--- src/rtl/ov7670_pkg.sv ---
// Shared types and defaults for the OV7670 DVP capture path.
// The frame state is a plain 2-bit typedef so the constants stay usable in legacy code.
package ov7670_pkg;
  localparam int H_ACT_DEF = 640;
  localparam int V_ACT_DEF = 480;

  typedef logic [1:0] state_t;
  localparam state_t S_SYNC   = 2'd0;
  localparam state_t S_VBLANK = 2'd1;
  localparam state_t S_ACTIVE = 2'd2;

  typedef struct packed {
    logic [3:0] r;
    logic [3:0] g;
    logic [3:0] b;
  } rgb444_t;

  function automatic int fb_addr_w(input int h, input int v);
    return $clog2(h * v);
  endfunction
endpackage

--- src/rtl/cam_sync.sv ---
// Two-flop synchronizer for the DVP bus plus registered edge detection.
// Data rides the same stages as pclk, so o_d_s is aligned with o_pclk_rise.
module cam_sync (
  input  logic       i_clk,
  input  logic       i_rst,
  input  logic       i_pclk,
  input  logic       i_href,
  input  logic       i_vsync,
  input  logic [7:0] i_d,
  output logic       o_pclk_rise,
  output logic       o_href_s,
  output logic       o_href_fall,
  output logic       o_vsync_s,
  output logic       o_vsync_rise,
  output logic       o_vsync_fall,
  output logic [7:0] o_d_s
);
  logic [10:0] r_meta, r_sync;
  logic        r_pclk_q, r_href_q, r_vsync_q;
  logic        r_pclk_rise, r_href_s, r_href_fall, r_vsync_s, r_vsync_rise, r_vsync_fall;
  logic [7:0]  r_d_s;
  logic        w_pclk_s, w_href_s, w_vsync_s;
  logic [7:0]  w_d_s;

  assign {w_pclk_s, w_href_s, w_vsync_s, w_d_s} = r_sync;

  always_ff @(posedge i_clk) begin
    if (!i_rst) begin
      r_meta       <= '0;
      r_sync       <= '0;
      r_pclk_q     <= 1'b0;
      r_href_q     <= 1'b0;
      r_vsync_q    <= 1'b0;
      r_pclk_rise  <= 1'b0;
      r_href_s     <= 1'b0;
      r_href_fall  <= 1'b0;
      r_vsync_s    <= 1'b0;
      r_vsync_rise <= 1'b0;
      r_vsync_fall <= 1'b0;
      r_d_s        <= '0;
    end else begin
      r_meta       <= {i_pclk, i_href, i_vsync, i_d};
      r_sync       <= r_meta;
      r_pclk_q     <= w_pclk_s;
      r_href_q     <= w_href_s;
      r_vsync_q    <= w_vsync_s;
      r_pclk_rise  <= w_pclk_s & ~r_pclk_q;
      r_href_s     <= w_href_s;
      r_href_fall  <= ~w_href_s & r_href_q;
      r_vsync_s    <= w_vsync_s;
      r_vsync_rise <= w_vsync_s & ~r_vsync_q;
      r_vsync_fall <= ~w_vsync_s & r_vsync_q;
      r_d_s        <= w_d_s;
    end
  end

  assign o_pclk_rise  = r_pclk_rise;
  assign o_href_s     = r_href_s;
  assign o_href_fall  = r_href_fall;
  assign o_vsync_s    = r_vsync_s;
  assign o_vsync_rise = r_vsync_rise;
  assign o_vsync_fall = r_vsync_fall;
  assign o_d_s        = r_d_s;
endmodule

--- src/rtl/ov7670_capture.sv ---
// OV7670 RGB444 capture: frame FSM, byte pairing and linear frame-buffer write generation.
// Optional DECIMATE_EN keeps only even rows/cols and packs them into a half-size buffer.
module ov7670_capture
  import ov7670_pkg::*;
#(
  parameter int H_ACT  = H_ACT_DEF,
  parameter int V_ACT  = V_ACT_DEF,
  parameter int ADDR_W = fb_addr_w(H_ACT, V_ACT)
) (
  input  logic              i_clk,
  input  logic              i_rst,
  input  logic              i_cap_en,
  input  logic              i_cam_pclk,
  input  logic              i_cam_href,
  input  logic              i_cam_vsync,
  input  logic [7:0]        i_cam_d,
  output logic              o_wr_en,
  output logic [ADDR_W-1:0] o_wr_addr,
  output logic [11:0]       o_wr_data,
  output logic              o_frame_done,
  output logic              o_capturing
);
  localparam int CW = $clog2(H_ACT + 1);
  localparam int RW = $clog2(V_ACT + 1);
  localparam logic [CW-1:0] COL_MAX = CW'(H_ACT);
  localparam logic [RW-1:0] ROW_MAX = RW'(V_ACT);
`ifdef DECIMATE_EN
  localparam logic [ADDR_W-1:0] BASE_STEP = ADDR_W'(H_ACT / 2);
`else
  localparam logic [ADDR_W-1:0] BASE_STEP = ADDR_W'(H_ACT);
`endif

  logic              w_pclk_rise, w_href_s, w_href_fall, w_vsync_s, w_vsync_rise, w_vsync_fall;
  logic [7:0]        w_d_s;
  logic              w_in_win, w_keep, w_base_adv;
  logic [ADDR_W-1:0] w_addr;

  state_t            r_state;
  logic              r_arm, r_phase;
  logic [3:0]        r_hi;
  logic [CW-1:0]     r_col;
  logic [RW-1:0]     r_row;
  logic [ADDR_W-1:0] r_base;
  logic              r_wr_en, r_frame_done;
  logic [ADDR_W-1:0] r_wr_addr;
  rgb444_t           r_pix;

  cam_sync u_sync (
    .i_clk        (i_clk),
    .i_rst        (i_rst),
    .i_pclk       (i_cam_pclk),
    .i_href       (i_cam_href),
    .i_vsync      (i_cam_vsync),
    .i_d          (i_cam_d),
    .o_pclk_rise  (w_pclk_rise),
    .o_href_s     (w_href_s),
    .o_href_fall  (w_href_fall),
    .o_vsync_s    (w_vsync_s),
    .o_vsync_rise (w_vsync_rise),
    .o_vsync_fall (w_vsync_fall),
    .o_d_s        (w_d_s)
  );

  assign w_in_win = (r_col < COL_MAX) && (r_row < ROW_MAX);
`ifdef DECIMATE_EN
  assign w_keep     = ~r_row[0] & ~r_col[0];
  assign w_base_adv = ~r_row[0];
  assign w_addr     = r_base + ADDR_W'(r_col >> 1);
`else
  assign w_keep     = 1'b1;
  assign w_base_adv = 1'b1;
  assign w_addr     = r_base + ADDR_W'(r_col);
`endif

  always_ff @(posedge i_clk) begin
    if (!i_rst) begin
      r_state      <= S_SYNC;
      r_arm        <= 1'b0;
      r_phase      <= 1'b0;
      r_hi         <= '0;
      r_col        <= '0;
      r_row        <= '0;
      r_base       <= '0;
      r_wr_en      <= 1'b0;
      r_frame_done <= 1'b0;
      r_wr_addr    <= '0;
      r_pix        <= '0;
    end else begin
      r_wr_en      <= 1'b0;
      r_frame_done <= 1'b0;
      case (r_state)
        S_SYNC: if (w_vsync_s) r_state <= S_VBLANK;
        S_VBLANK: if (w_vsync_fall) begin
          r_arm   <= i_cap_en;
          r_row   <= '0;
          r_col   <= '0;
          r_base  <= '0;
          r_phase <= 1'b0;
          r_state <= S_ACTIVE;
        end
        S_ACTIVE: begin
          // Frame close wins over a coincident byte; any half pixel is lost.
          if (w_vsync_rise) begin
            r_frame_done <= r_arm;
            r_state      <= S_VBLANK;
          end else if (w_href_fall) begin
            r_phase <= 1'b0;
            r_col   <= '0;
            if (r_row < ROW_MAX) begin
              r_row <= r_row + RW'(1);
              if (w_base_adv) r_base <= r_base + BASE_STEP;
            end
          end else if (w_href_s && w_pclk_rise) begin
            r_phase <= ~r_phase;
            if (!r_phase) begin
              r_hi <= w_d_s[3:0];
            end else begin
              if (r_arm && w_in_win && w_keep) begin
                r_wr_en   <= 1'b1;
                r_wr_addr <= w_addr;
                r_pix     <= rgb444_t'({r_hi, w_d_s});
              end
              if (r_col < COL_MAX) r_col <= r_col + CW'(1);
            end
          end
        end
        default: r_state <= S_SYNC;
      endcase
    end
  end

  assign o_wr_en      = r_wr_en;
  assign o_wr_addr    = r_wr_addr;
  assign o_wr_data    = r_pix;
  assign o_frame_done = r_frame_done;
  assign o_capturing  = r_arm && (r_state == S_ACTIVE);
endmodule

--- config.mk ---
export PLATFORM = asap7
export DESIGN_NAME = ov7670_capture
export DESIGN_NICKNAME = d
export VERILOG_FILES = /design/src/rtl/ov7670_pkg.sv /design/src/rtl/cam_sync.sv /design/src/rtl/ov7670_capture.sv
export SDC_FILE = /design/constraint.sdc
export NUM_CORES = 1
export LEC_CHECK = 0
export BUFFER_PORTS_ARGS = -buffer_cell BUFx4_ASAP7_75t_R
export CORE_UTILIZATION = 45
export CORNER = TC
export CTS_CLUSTER_DIAMETER = 5
export DETAILED_ROUTE_END_ITERATION = 8
export PLACE_DENSITY_LB_ADDON = 0.25
export SYNTH_ARGS = -nofsm -noshare
export SYNTH_HDL_FRONTEND = slang
export SYNTH_SLANG_ARGS = --single-unit
--- constraint.sdc ---
# times in ps, capacitances in fF
create_clock -name i_clk -period 550 [get_ports i_clk]
set_input_delay 110 -clock i_clk [delete_from_list [all_inputs] [get_ports i_clk]]
set_output_delay 110 -clock i_clk [all_outputs]
set_load 2 [all_outputs]
--- asap7_excerpts/config.mk ---
# Some lines of asap7/config.mk
# A value set with ?= is a default, which the design's own settings replace.
export DONT_USE_CELLS          = *x1p*_ASAP7* *xp*_ASAP7*
export DONT_USE_CELLS          += SDF* ICG*
export IO_PLACER_H             ?= M4
export IO_PLACER_V             ?= M5
export MIN_ROUTING_LAYER       ?= M2
export MIN_CLK_ROUTING_LAYER   ?= M4
export MAX_ROUTING_LAYER       ?= M7
--- asap7_excerpts/tech.lef ---
# Some lines of asap7/lef/asap7_tech_1x_201209.lef
LAYER M2
  TYPE ROUTING ;
  DIRECTION HORIZONTAL ;
  WIDTH 0.018 ;
  PITCH 0.045 0.036 ;
END M2
LAYER M3
  TYPE ROUTING ;
  DIRECTION VERTICAL ;
  PITCH 0.036 ;
  WIDTH 0.018 ;
END M3
LAYER M4
  TYPE ROUTING ;
  DIRECTION HORIZONTAL ;
  PITCH 0.048 ;
  WIDTH 0.024 ;
END M4
LAYER M5
  TYPE ROUTING ;
  DIRECTION VERTICAL ;
  PITCH 0.048 ;
  WIDTH 0.024 ;
END M5
LAYER M6
  TYPE ROUTING ;
  DIRECTION HORIZONTAL ;
  PITCH 0.064 ;
  WIDTH 0.032 ;
END M6
LAYER M7
  TYPE ROUTING ;
  DIRECTION VERTICAL ;
  PITCH 0.064 ;
  WIDTH 0.032 ;
  TYPE ROUTING ;
  DIRECTION VERTICAL ;
END M7
# Some lines of asap7/lef/asap7sc7p5t_28_R_1x_220121a.lef
SITE asap7sc7p5t
  CLASS CORE ;
  SIZE 0.054 BY 0.270 ;
END asap7sc7p5t
--- asap7_excerpts/setRC.tcl ---
# Some lines of asap7/setRC.tcl
# Resistance in kohm and capacitance in fF, per um of wire. Final timing uses extracted values instead.
set_layer_rc -layer M2 -resistance 4.62311E-02 -capacitance 1.84542E-01
set_layer_rc -layer M3 -resistance 3.63251E-02 -capacitance 1.53955E-01
set_layer_rc -layer M4 -resistance 2.03083E-02 -capacitance 1.89434E-01
set_layer_rc -layer M5 -resistance 1.93005E-02 -capacitance 1.71593E-01
set_layer_rc -layer M6 -resistance 1.18619E-02 -capacitance 1.76146E-01
set_layer_rc -layer M7 -resistance 1.25311E-02 -capacitance 1.47030E-01
set_wire_rc -signal -resistance 3.23151E-02 -capacitance 1.73323E-01
set_wire_rc -clock -resistance 5.13971E-02 -capacitance 1.44549E-01
--- asap7_excerpts/cells.lib ---
/* An excerpt, not the whole library; the values are those that the flow read. Cells: for some kinds
   of gate, the type with the most total area after synthesis of run 1. It also covers part of the
   worst setup path after layout of run 1. Delay tables are given for some arcs of that path. All
   files have the units and conditions of the first. Other cells, attributes and tables are omitted.
   */
/* asap7/lib/NLDM/asap7sc7p5t_AO_RVT_TT_nldm_211120.lib.gz */
library (asap7sc7p5t_AO_RVT_TT_nldm_211120) {
  delay_model : table_lookup;
  capacitive_load_unit (1,ff);
  leakage_power_unit : "1pW";
  time_unit : "1ps";
  voltage_unit : "1V";
  nom_temperature : 25;
  nom_voltage : 0.7;
  operating_conditions (PVT_0P7V_25C) {
    process : 1;
    temperature : 25;
    voltage : 0.7;
  }
  lu_table_template (delay_template_7x7_x1) {
    variable_1 : input_net_transition;
    variable_2 : total_output_net_capacitance;
  }
  cell (AOI21x1_ASAP7_75t_R) {
    area : 0.11664;
    pin (Y) {
      direction : output;
      function : "(!A1 * !B) + (!A2 * !B)";
      max_capacitance : 23.04;
      timing () {
        related_pin : "A1";
        timing_sense : negative_unate;
        timing_type : combinational;
        cell_fall (delay_template_7x7_x1) {
          index_1 ("5, 10, 20, 40, 80, 160, 320");
          index_2 ("0.36, 0.72, 1.44, 2.88, 5.76, 11.52, 23.04");
          values ( \
            "6.9247, 8.00895, 10.1289, 14.2799, 22.5099, 38.838, 71.5147", \
            "8.50124, 9.59464, 11.6793, 15.8575, 24.0835, 40.409, 73.1227", \
            "10.8871, 12.3065, 14.8763, 19.2206, 27.3657, 43.7184, 76.4218", \
            "13.9507, 15.9235, 19.3821, 25.0564, 34.2292, 50.5157, 82.9706", \
            "17.9599, 20.5863, 25.2465, 32.6864, 45.0458, 64.0724, 96.4819", \
            "23.1879, 26.6457, 32.806, 42.8356, 59.5936, 84.6131, 123.871", \
            "29.6373, 34.2868, 42.3219, 55.9951, 78.002, 112.476, 164.129" \
          );
        }
      }
    }
    pin (A1) {
      direction : input;
      capacitance : 1.11252;
    }
    pin (A2) {
      direction : input;
      capacitance : 0.963289;
    }
    pin (B) {
      direction : input;
      capacitance : 1.13437;
    }
  }
}
/* asap7/lib/NLDM/asap7sc7p5t_INVBUF_RVT_TT_nldm_220122.lib.gz */
library (asap7sc7p5t_INVBUF_RVT_TT_nldm_211120) {
  cell (INVx1_ASAP7_75t_R) {
    area : 0.04374;
    leakage_power () {
      value : 51.1588;
    }
    pin (Y) {
      direction : output;
      function : "!A";
      max_capacitance : 46.08;
    }
    pin (A) {
      direction : input;
      capacitance : 0.619928;
    }
  }
}
/* asap7/lib/NLDM/asap7sc7p5t_OA_RVT_TT_nldm_211120.lib.gz */
library (asap7sc7p5t_OA_RVT_TT_nldm_211120) {
  cell (OA211x2_ASAP7_75t_R) {
    area : 0.11664;
    leakage_power () {
      value : 158.446;
    }
    pin (Y) {
      direction : output;
      function : "(A1 * B * C) + (A2 * B * C)";
      max_capacitance : 92.16;
    }
    pin (A1) {
      direction : input;
      capacitance : 0.488092;
    }
    pin (A2) {
      direction : input;
      capacitance : 0.516908;
    }
    pin (B) {
      direction : input;
      capacitance : 0.393812;
    }
    pin (C) {
      direction : input;
      capacitance : 0.404454;
    }
  }
}
/* asap7/lib/NLDM/asap7sc7p5t_SEQ_RVT_TT_nldm_220123.lib */
library (asap7sc7p5t_SEQ_RVT_TT_nldm_220123) {
  cell (DFFHQNx1_ASAP7_75t_R) {
    area : 0.2916;
    leakage_power () {
      value : 229.737;
    }
    pin (QN) {
      direction : output;
      function : "IQN";
      max_capacitance : 46.08;
    }
    pin (CLK) {
      direction : input;
      capacitance : 0.474736;
    }
    pin (D) {
      direction : input;
      capacitance : 0.558822;
    }
    ff (IQN,IQNN) {
      clocked_on : "CLK";
      next_state : "!D";
    }
  }
}
/* asap7/lib/NLDM/asap7sc7p5t_SIMPLE_RVT_TT_nldm_211120.lib.gz */
library (asap7sc7p5t_SIMPLE_RVT_TT_nldm_211120) {
  lu_table_template (delay_template_7x7_x1) {
    variable_1 : input_net_transition;
    variable_2 : total_output_net_capacitance;
  }
  cell (NAND2x1_ASAP7_75t_R) {
    area : 0.08748;
    leakage_power () {
      value : 91.2355;
    }
    pin (Y) {
      direction : output;
      function : "(!A) + (!B)";
      max_capacitance : 46.08;
    }
    pin (A) {
      direction : input;
      capacitance : 0.990183;
    }
    pin (B) {
      direction : input;
      capacitance : 0.990331;
    }
  }
  cell (NAND2x2_ASAP7_75t_R) {
    area : 0.1458;
    pin (Y) {
      direction : output;
      function : "(!A) + (!B)";
      max_capacitance : 92.16;
      timing () {
        related_pin : "A";
        timing_sense : negative_unate;
        timing_type : combinational;
        cell_rise (delay_template_7x7_x1) {
          index_1 ("5, 10, 20, 40, 80, 160, 320");
          index_2 ("1.44, 2.88, 5.76, 11.52, 23.04, 46.08, 92.16");
          values ( \
            "10.308, 13.3441, 19.0595, 30.568, 53.4593, 99.1586, 190.513", \
            "12.0015, 14.9962, 20.89, 32.3737, 55.2773, 100.898, 192.259", \
            "15.6461, 18.69, 24.5359, 36.0475, 58.9927, 104.532, 195.885", \
            "21.1904, 25.2834, 32.0861, 43.7188, 66.3631, 112.205, 203.298", \
            "28.903, 34.6813, 43.8463, 58.3173, 81.7271, 126.992, 217.873", \
            "40.2223, 47.9293, 60.3941, 80.5302, 110.895, 157.637, 248.58", \
            "56.9282, 67.1518, 84.3181, 111.403, 153.341, 214.891, 310.729" \
          );
        }
      }
    }
    pin (A) {
      direction : input;
      capacitance : 1.92205;
    }
    pin (B) {
      direction : input;
      capacitance : 2.03952;
    }
  }
  cell (NOR2x1_ASAP7_75t_R) {
    area : 0.08748;
    leakage_power () {
      value : 82.0628;
    }
    pin (Y) {
      direction : output;
      function : "(!A * !B)";
      max_capacitance : 46.08;
    }
    pin (A) {
      direction : input;
      capacitance : 1.00136;
    }
    pin (B) {
      direction : input;
      capacitance : 1.01718;
    }
  }
  cell (OR5x1_ASAP7_75t_R) {
    area : 0.11664;
    pin (Y) {
      direction : output;
      function : "(A) + (B) + (C) + (D) + (E)";
      max_capacitance : 46.08;
      timing () {
        related_pin : "E";
        timing_sense : positive_unate;
        timing_type : combinational;
        cell_fall (delay_template_7x7_x1) {
          index_1 ("5, 10, 20, 40, 80, 160, 320");
          index_2 ("0.72, 1.44, 2.88, 5.76, 11.52, 23.04, 46.08");
          values ( \
            "45.4282, 49.9858, 57.2298, 69.0952, 89.6148, 127.793, 202.651", \
            "46.5301, 51.051, 58.3369, 70.1981, 90.7104, 128.885, 203.747", \
            "48.4148, 52.9409, 60.2208, 72.0801, 92.6114, 130.787, 205.631", \
            "51.6454, 56.1852, 63.4548, 75.3126, 95.836, 134.026, 208.878", \
            "56.4926, 61.1164, 68.4875, 80.4544, 101.062, 139.182, 214.048", \
            "62.7173, 67.5539, 75.1443, 87.3886, 108.389, 146.953, 221.826", \
            "71.0968, 76.2651, 84.3625, 97.1768, 118.579, 157.382, 232.573" \
          );
        }
      }
    }
    pin (A) {
      direction : input;
      capacitance : 0.516661;
    }
    pin (B) {
      direction : input;
      capacitance : 0.469667;
    }
    pin (C) {
      direction : input;
      capacitance : 0.468006;
    }
    pin (D) {
      direction : input;
      capacitance : 0.468636;
    }
    pin (E) {
      direction : input;
      capacitance : 0.505944;
    }
  }
}
The excerpt's cells in the synthesized netlist of run 1
Instances and area: DFFHQNx1 (count 109, total area 31.784 um^2); OA211x2 (count 44, total area 5.132 um^2); NOR2x1 (count 44, total area 3.849 um^2); INVx1 (count 77, total area 3.368 um^2); NAND2x1 (count 32, total area 2.799 um^2); OR5x1 (count 7, total area 0.816 um^2); AOI21x1 (count 4, total area 0.467 um^2); NAND2x2 (count 1, total area 0.146 um^2); other types (24) (count 205, total area 20.237 um^2); all cells (count 523, total area 68.599 um^2).

Worst setup path after layout of run 1, arc by arc
Extracted parasitics: loads include the wires, and delays are computed at the effective capacitance, not at the whole load.

Path type: register -> register. Clock arrival at the launching flip-flop: 67.9 ps.

Arc by arc: DFFHQNx1 (timing arc CLK -> QN, transitions rise -> rise, wire delay to the input 0.0 ps, slew at the input 31.8 ps, load 7.29 fF, arc delay 87.0 ps); AOI21x1 (timing arc A1 -> Y, transitions rise -> fall, wire delay to the input 0.9 ps, slew at the input 76.3 ps, load 3.32 fF, arc delay 33.7 ps); OR5x1 (timing arc E -> Y, transitions fall -> fall, wire delay to the input 0.4 ps, slew at the input 40.4 ps, load 0.58 fF, arc delay 50.8 ps); OR5x1 (timing arc E -> Y, transitions fall -> fall, wire delay to the input 0.0 ps, slew at the input 15.0 ps, load 23.39 fF, arc delay 126.3 ps); OR3x1 (timing arc B -> Y, transitions fall -> fall, wire delay to the input 5.3 ps, slew at the input 180.4 ps, load 2.03 fF, arc delay 60.9 ps); NAND2x2 (timing arc A -> Y, transitions fall -> rise, wire delay to the input 0.3 ps, slew at the input 24.6 ps, load 0.62 fF, arc delay 15.1 ps).

Data arrival time: 448.6 ps. Required time: 605.2 ps. Setup slack: 156.6 ps.

==> qor.yml, run 1 <==
path_delay_family: "simple AND/OR/NAND/NOR gates"
ys_seq_area_share_pct: 46.33
num-nets-final: 563
cts-buffers-inserted: 9
port_buffers: 47
boundaryPins: 48
cts_sinks: 109
wl_per_cell_um: 1.787
yosysWarnings: 1
drt-total-wl_um: 1151
diodes: 0
row_count: 45
hpwlAfterDp_um: 792.5
holdWs_ps: 44.80
clock.fmax_mhz: 2542
cpMaxStageDelayCell: "OR5x1"
design.die.area_um2: 205.8
dr_wl_m4_um: 70
synthesis.instances: 523
grtUsageTotal_pct: 6.987
arrival_ps: 449
cts_root_buf: "BUFx4"
crit_chain: "AOI21x1, OR5x1, OR5x1, OR3x1, NAND2x2"
htree_num_levels: 3
grt-ovfl-total: 0
wl_m3_um: 545
slew-limit-headroom_pct: 23.61
vias: 4404
yosys_register_bits: 109
tns_ps: 0
vdd_drop_max_v: 0.001438
first_iter_violations: 109
hold_viol_final: 0
worstPathMaxFanout: 28
top_layer: "M5"
post-cts-setup-buffers: 0
ant_nets: 0
max_cap_violations: 0
m2_length_um: 499
syn_area_um2: 68.60
viasPerCell: 6.839
startpoint_type: "flop"
synth_top_flop_cell: "DFFHQNx1"
crit_buf_inv: 0
power_per_cell_area_nw_per_um2: 5131
post-route-period-util_pct: 71.53
cp-end-kind: "flop"
cp_common_cell: "OR5x1"
cts-hold-fix-buffers: 0
grt_pass1_wl_um: 1900
power.leakage_nw: 72.64
setup_viol: 0
crit_type: "reg2reg"
die_w_um: 14.35
initial_utilization_pct: 45.86
rsz0062_at_grt: "false"
finalMaxSlewViolations: 0
worst_clock_skew_ps: 4.898
status: "finished, final reports clean"
drive_above_1_share_pct: 30.14
cts_resized: 0
clk_pin_slew_ps: 32
period_needed_ps: 393.4
cts_tree: "built"
grt_max_degree: 80
globalplace.congestion: 0.5321
clockBufferDepth: 2
first_pass_iters: 4
design.core.area_um2: 149.6
cpPeakStageDelay_ps: 126
hold_path_class: "reg2reg"
grt_pass1_vias: 4130
clk_latency_ps: 68
tightest_slew_ps: 244.4
area_delta_synth_final_pct: 9.564
die_y_um: 14.35
synth_nets: 537
crit_required_ps: 605
avgSynthCellArea_um2: 0.1312
drc_errors: 0
ys_types: 32
postSynth.asyncResetShare_pct: 0
[where the power goes]
part	internal [mW]	switching [mW]	leakage, nW
registers	0.236	0.00207	24.0
logic	0.00583	0.00700	46.2
clock network	0.0567	0.0784	2.40
[cell families (layout without fill, tap and decap cells)]
logic type / after synthesis / after routing / synth area share, %
AO/OA/AOI/OAI: 105 / 105 / 16.98
buffers and inverters: 110 / 141 / 9.054
AND/OR/NAND/NOR: 189 / 189 / 25.29
XOR/XNOR: 10 / 10 / 2.338
flip-flops: 109 / 109 / 46.33
[synthesized netlist by cell type, types with 10 or more instances]
cell	number	area, um2
DFFHQNx1	109	31.78
INVx1	77	3.368
NOR2x1	44	3.849
OA211x2	44	5.132
NAND2x1	32	2.799
AND3x1	31	2.712
BUFx2	27	1.968
AND2x2	23	2.012
AO21x1	22	1.925
OR3x1	19	1.662
OA21x2	18	1.837
AND4x1	10	1.021
[per-stage QoR]
stage	total power [mW]	utilization, %	cell area [um2]	std cells	worst slack, ps
after global routing	0.3957	50.24	75.16	644	143.1
final	0.3857	50.24	75.16	644	156.6
after detailed placement	0.2609	48.98	73.26	628	158.2
after CTS	0.3884	50.24	75.16	644	156.4
after global placement	0.2607	48.98	73.26	628	164.8
after floorplan	0.2578	-	68.60	523	246.9
[path summary, 6_finish.rpt]
path / to / cells after the start / start / slack, ps
worst min register to register: u_sync.o_d_s[3] / 1 / u_sync.r_sync[3] / 45
worst max register to register: o_wr_addr[11] / 5 / r_col[7] / 157
worst max-delay path: o_wr_addr[11] / 5 / r_col[7] / 157
worst min-delay path: u_sync.o_d_s[3] / 1 / u_sync.r_sync[3] / 45
[worst register-to-register path: cells and delay by family (launching register included)]
kind | cells | stage delay (ps)
and+or+nand+nor | 4 | 259
DFF | 1 | 87
AOI/OAI and AO/OA | 1 | 35
[routing by layer]
layer  vias to the layer above  track usage, %
M1                        1804               -
M2                        2381           16.71
M3                         183           12.94
M4                          36           1.884
M5                           0           2.678
M6                           0               0
M7                           -               0
[registers in the layout, summed over array words and instances, names as in the netlist, 8 cells and up]
name	cells
o_wr_addr	19
o_wr_data	12
r_base	12
u_sync.r_meta	11
u_sync.r_sync	11
r_col	10
r_row	9
u_sync.o_d_s	8
[cell usage in the layout (no fill, tap or decap), types with 2 or more instances in the layout]
| cell type | synthesis | final |
|---|---|---|
| AND2x2 | 23 | 23 |
| AND3x1 | 31 | 31 |
| AND4x1 | 10 | 10 |
| AND5x1 | 8 | 8 |
| AO21x1 | 22 | 22 |
| AO32x1 | 2 | 2 |
| AOI211x1 | 2 | 2 |
| AOI21x1 | 4 | 4 |
| BUFx2 | 27 | 3 |
| BUFx4 | 0 | 56 |
| DFFHQNx1 | 109 | 109 |
| INVx1 | 77 | 77 |
| INVx5 | 0 | 2 |
| NAND2x1 | 32 | 32 |
| NOR2x1 | 44 | 44 |
| OA211x2 | 44 | 44 |
| OA21x2 | 18 | 18 |
| OAI21x1 | 9 | 9 |
| OR2x2 | 6 | 6 |
| OR3x1 | 19 | 19 |
| OR4x1 | 7 | 7 |
| OR5x1 | 7 | 7 |
| XNOR2x2 | 8 | 8 |
| XOR2x2 | 2 | 2 |
[area by class of cell]
type / instances / area, um2
fillers: 814 / 74.43
well taps: 90 / 2.624
repair buffers: 48 / 4.884
multi-input cells: 304 / 30.60
clock buffers: 13 / 1.575
flip-flops and latches: 109 / 31.78
inverters: 77 / 3.368
clock inverters: 3 / 0.3208
Note: power is estimated with default switching activity, not from simulation.
==> inputs of run 2 (changes only) <==
- clock period: 550 -> 380 ps (I/O delays scaled with it)
==> run 2 against run 1 <==
Net effect: via count decreased by 1.7%; critical path depth increased by 1; sequential share of layout area decreased by 0.20 points; final cell count increased by 0.93%; global-route usage decreased by 0.15 points; total power increased by 40%; clock-buffer cell count unchanged.
==> qor.yml, run 2 (synthesis results as in run 1) <==
ant_nets: 0  # unchanged
cp-end-kind: "flop"
m2_length_um: 475  # -4.8%
design.die.area_um2: 205.8  # unchanged
dr_wl_m4_um: 90  # +29%
tightest_slew_ps: 148.2  # -96.24 ps
boundaryPins: 48  # unchanged
reg2reg_depth: 6  # +1
crit_chain: "INVx1, OR5x1, OR5x1, BUFx6f, NAND2x1, OA211x2"
clockBufferDepth: 2  # unchanged
drt-total-wl_um: 1119  # -2.8%
startpoint_type: "flop"
max_cap_violations: 0  # unchanged
clk_pin_slew_ps: 30  # about the same
cp_common_cell: "OR5x1"
tns_ps: 0  # unchanged
hold_path_class: "in2reg"
finalMaxSlewViolations: 0  # unchanged
pre_cts_slack_ps: 40.32  # -117.9 ps
worst_clock_skew_ps: 4.609  # -0.2885 ps
grt_max_degree: 57  # -29%
whs_endpoint: "u_sync.r_meta[9]"
layout.cells.non_filler: 650  # +0.93%
status: "finished, final reports clean"
slew-limit-headroom_pct: 53.69  # +30 points
layout_common_cells: "DFFHQNx1 (109), INVx1 (77), BUFx4 (56)"
viasPerCell: 6.658  # -2.6%
cts-hold-fix-buffers: 0  # unchanged
wl_m3_um: 519  # -4.8%
cts_tree: "built"
row_count: 45  # unchanged
seq_area_um2: 31.78  # unchanged
post-cts-setup-buffers: 0  # unchanged
design.core.area_um2: 149.6  # unchanged
power.leakage_nw: 73.57  # +1.3%
crit_type: "reg2reg"
holdWs_ps: 30.31  # -14.49 ps
die_w_um: 14.35  # unchanged
grt_pass1_wl_um: 1857  # -2.3%
first_iter_violations: 136  # +25%
grt_pass1_vias: 4068  # -1.5%
hpwlAfterDp_um: 791  # -0.19%
wl_per_cell_um: 1.722  # -3.7%
setup_viol: 0  # unchanged
area_delta_synth_final_pct: 10.10
hold_viol_final: 0  # unchanged
min_from: "i_cam_href"
clk_latency_ps: 67  # about the same
cts_root_buf: "BUFx4"
grt-ovfl-total: 0  # unchanged
port_buffers: 47  # unchanged
largest_reg_flops: 19  # unchanged
first_pass_iters: 3  # -1
htree_num_levels: 3  # unchanged
cts_resized: 0  # unchanged
clock.fmax_mhz: 2925  # +15%
globalplace.congestion: 0.5270  # -0.96%
cpPeakStageDelay_ps: 86  # -41 ps
rr_startpoint: "r_state[0]"
drc_errors: 0  # unchanged
worstPathMaxFanout: 17  # -39%
power_per_cell_area_nw_per_um2: 7154  # +39%
fill_cells: 772  # -5.2%
diodes: 0  # unchanged
cts_sinks: 109  # unchanged
cts-buffers-inserted: 9  # unchanged
arrival_ps: 397  # -52 ps
period_needed_ps: 341.9  # -51.50 ps
vdd_drop_max_v: 0.002177  # +51%
vias: 4328  # -1.7%
num-nets-final: 569  # +1.1%
post-route-period-util_pct: 89.97  # +18 points
crit_required_ps: 435  # -170 ps
worstReg2RegEnd: "o_wr_data[8]"
layout_commonest_cell: "DFFHQNx1"
dp.cells: 634  # +0.96%
initial_utilization_pct: 45.86  # unchanged
drive_above_1_share_pct: 30.89  # +0.75 points
grtUsageTotal_pct: 6.836  # -0.15 points
die_y_um: 14.35  # unchanged
min_delay_path_depth: 2  # +1
r2r_setup_slack_ps: 38  # -118 ps
setup_ws_ps: 38.12  # -118.5 ps
multi_input_area_um2: 30.60  # unchanged
cpMaxStageDelayCell: "OR5x1"
rsz0062_at_grt: "false"
run 2: worst max-delay path by stage:
stage               start             to  slack, ps
2_1_floorplan  r_state[0]  o_wr_addr[11]         77
3_3_place_gp   r_state[0]   o_wr_data[8]         44
3_5_place_dp   r_state[0]   o_wr_addr[2]         40
4_1_cts        r_state[0]   o_wr_addr[2]         38
5_1_grt        r_state[0]   o_wr_addr[2]         27
6_report       r_state[0]   o_wr_data[8]         38
run 2: metrics by stage:
step	area (um2)	total power, mW	utilization, %
after floorplan	68.60	0.3731	-
after detailed placement	73.85	0.3778	49.37
after CTS	75.52	0.5454	50.49
after global routing	75.52	0.5563	50.49
final	75.52	0.5403	50.49
after global placement	73.85	0.3776	49.37
run 2: worst max-delay path, delay by kind of cell, from the launching register on:
family / cells / cell delay, ps
AO/OA/AOI/OAI: 1 / 28
AND/OR/NAND/NOR: 3 / 149
flip-flops: 1 / 74
buffers and inverters: 2 / 74
run 2: report_power, final:
group	internal [mW]	switching, mW	total, mW
Combinational	0.00857	0.0101	0.0187
Clock	0.0654	0.112	0.178
Sequential	0.341	0.00293	0.344
run 2: final cells by class:
type	count	area share, %
multi-input cells	304	40.52
flip-flops and latches	109	42.08
inverters	77	4.459
clock buffers	13	1.776
well taps	90	3.475
clock inverters	3	0.4440
repair buffers	54	7.239
run 2: metal layers:
layer	GRT usage (%)	part of all wire, %	vias up
M6	0	0	0
M1	-	-	1816
M5	2.420	3.0	0
M2	15.82	42	2274
M4	2.550	8.0	37
M7	0	0	-
M3	12.73	46	201
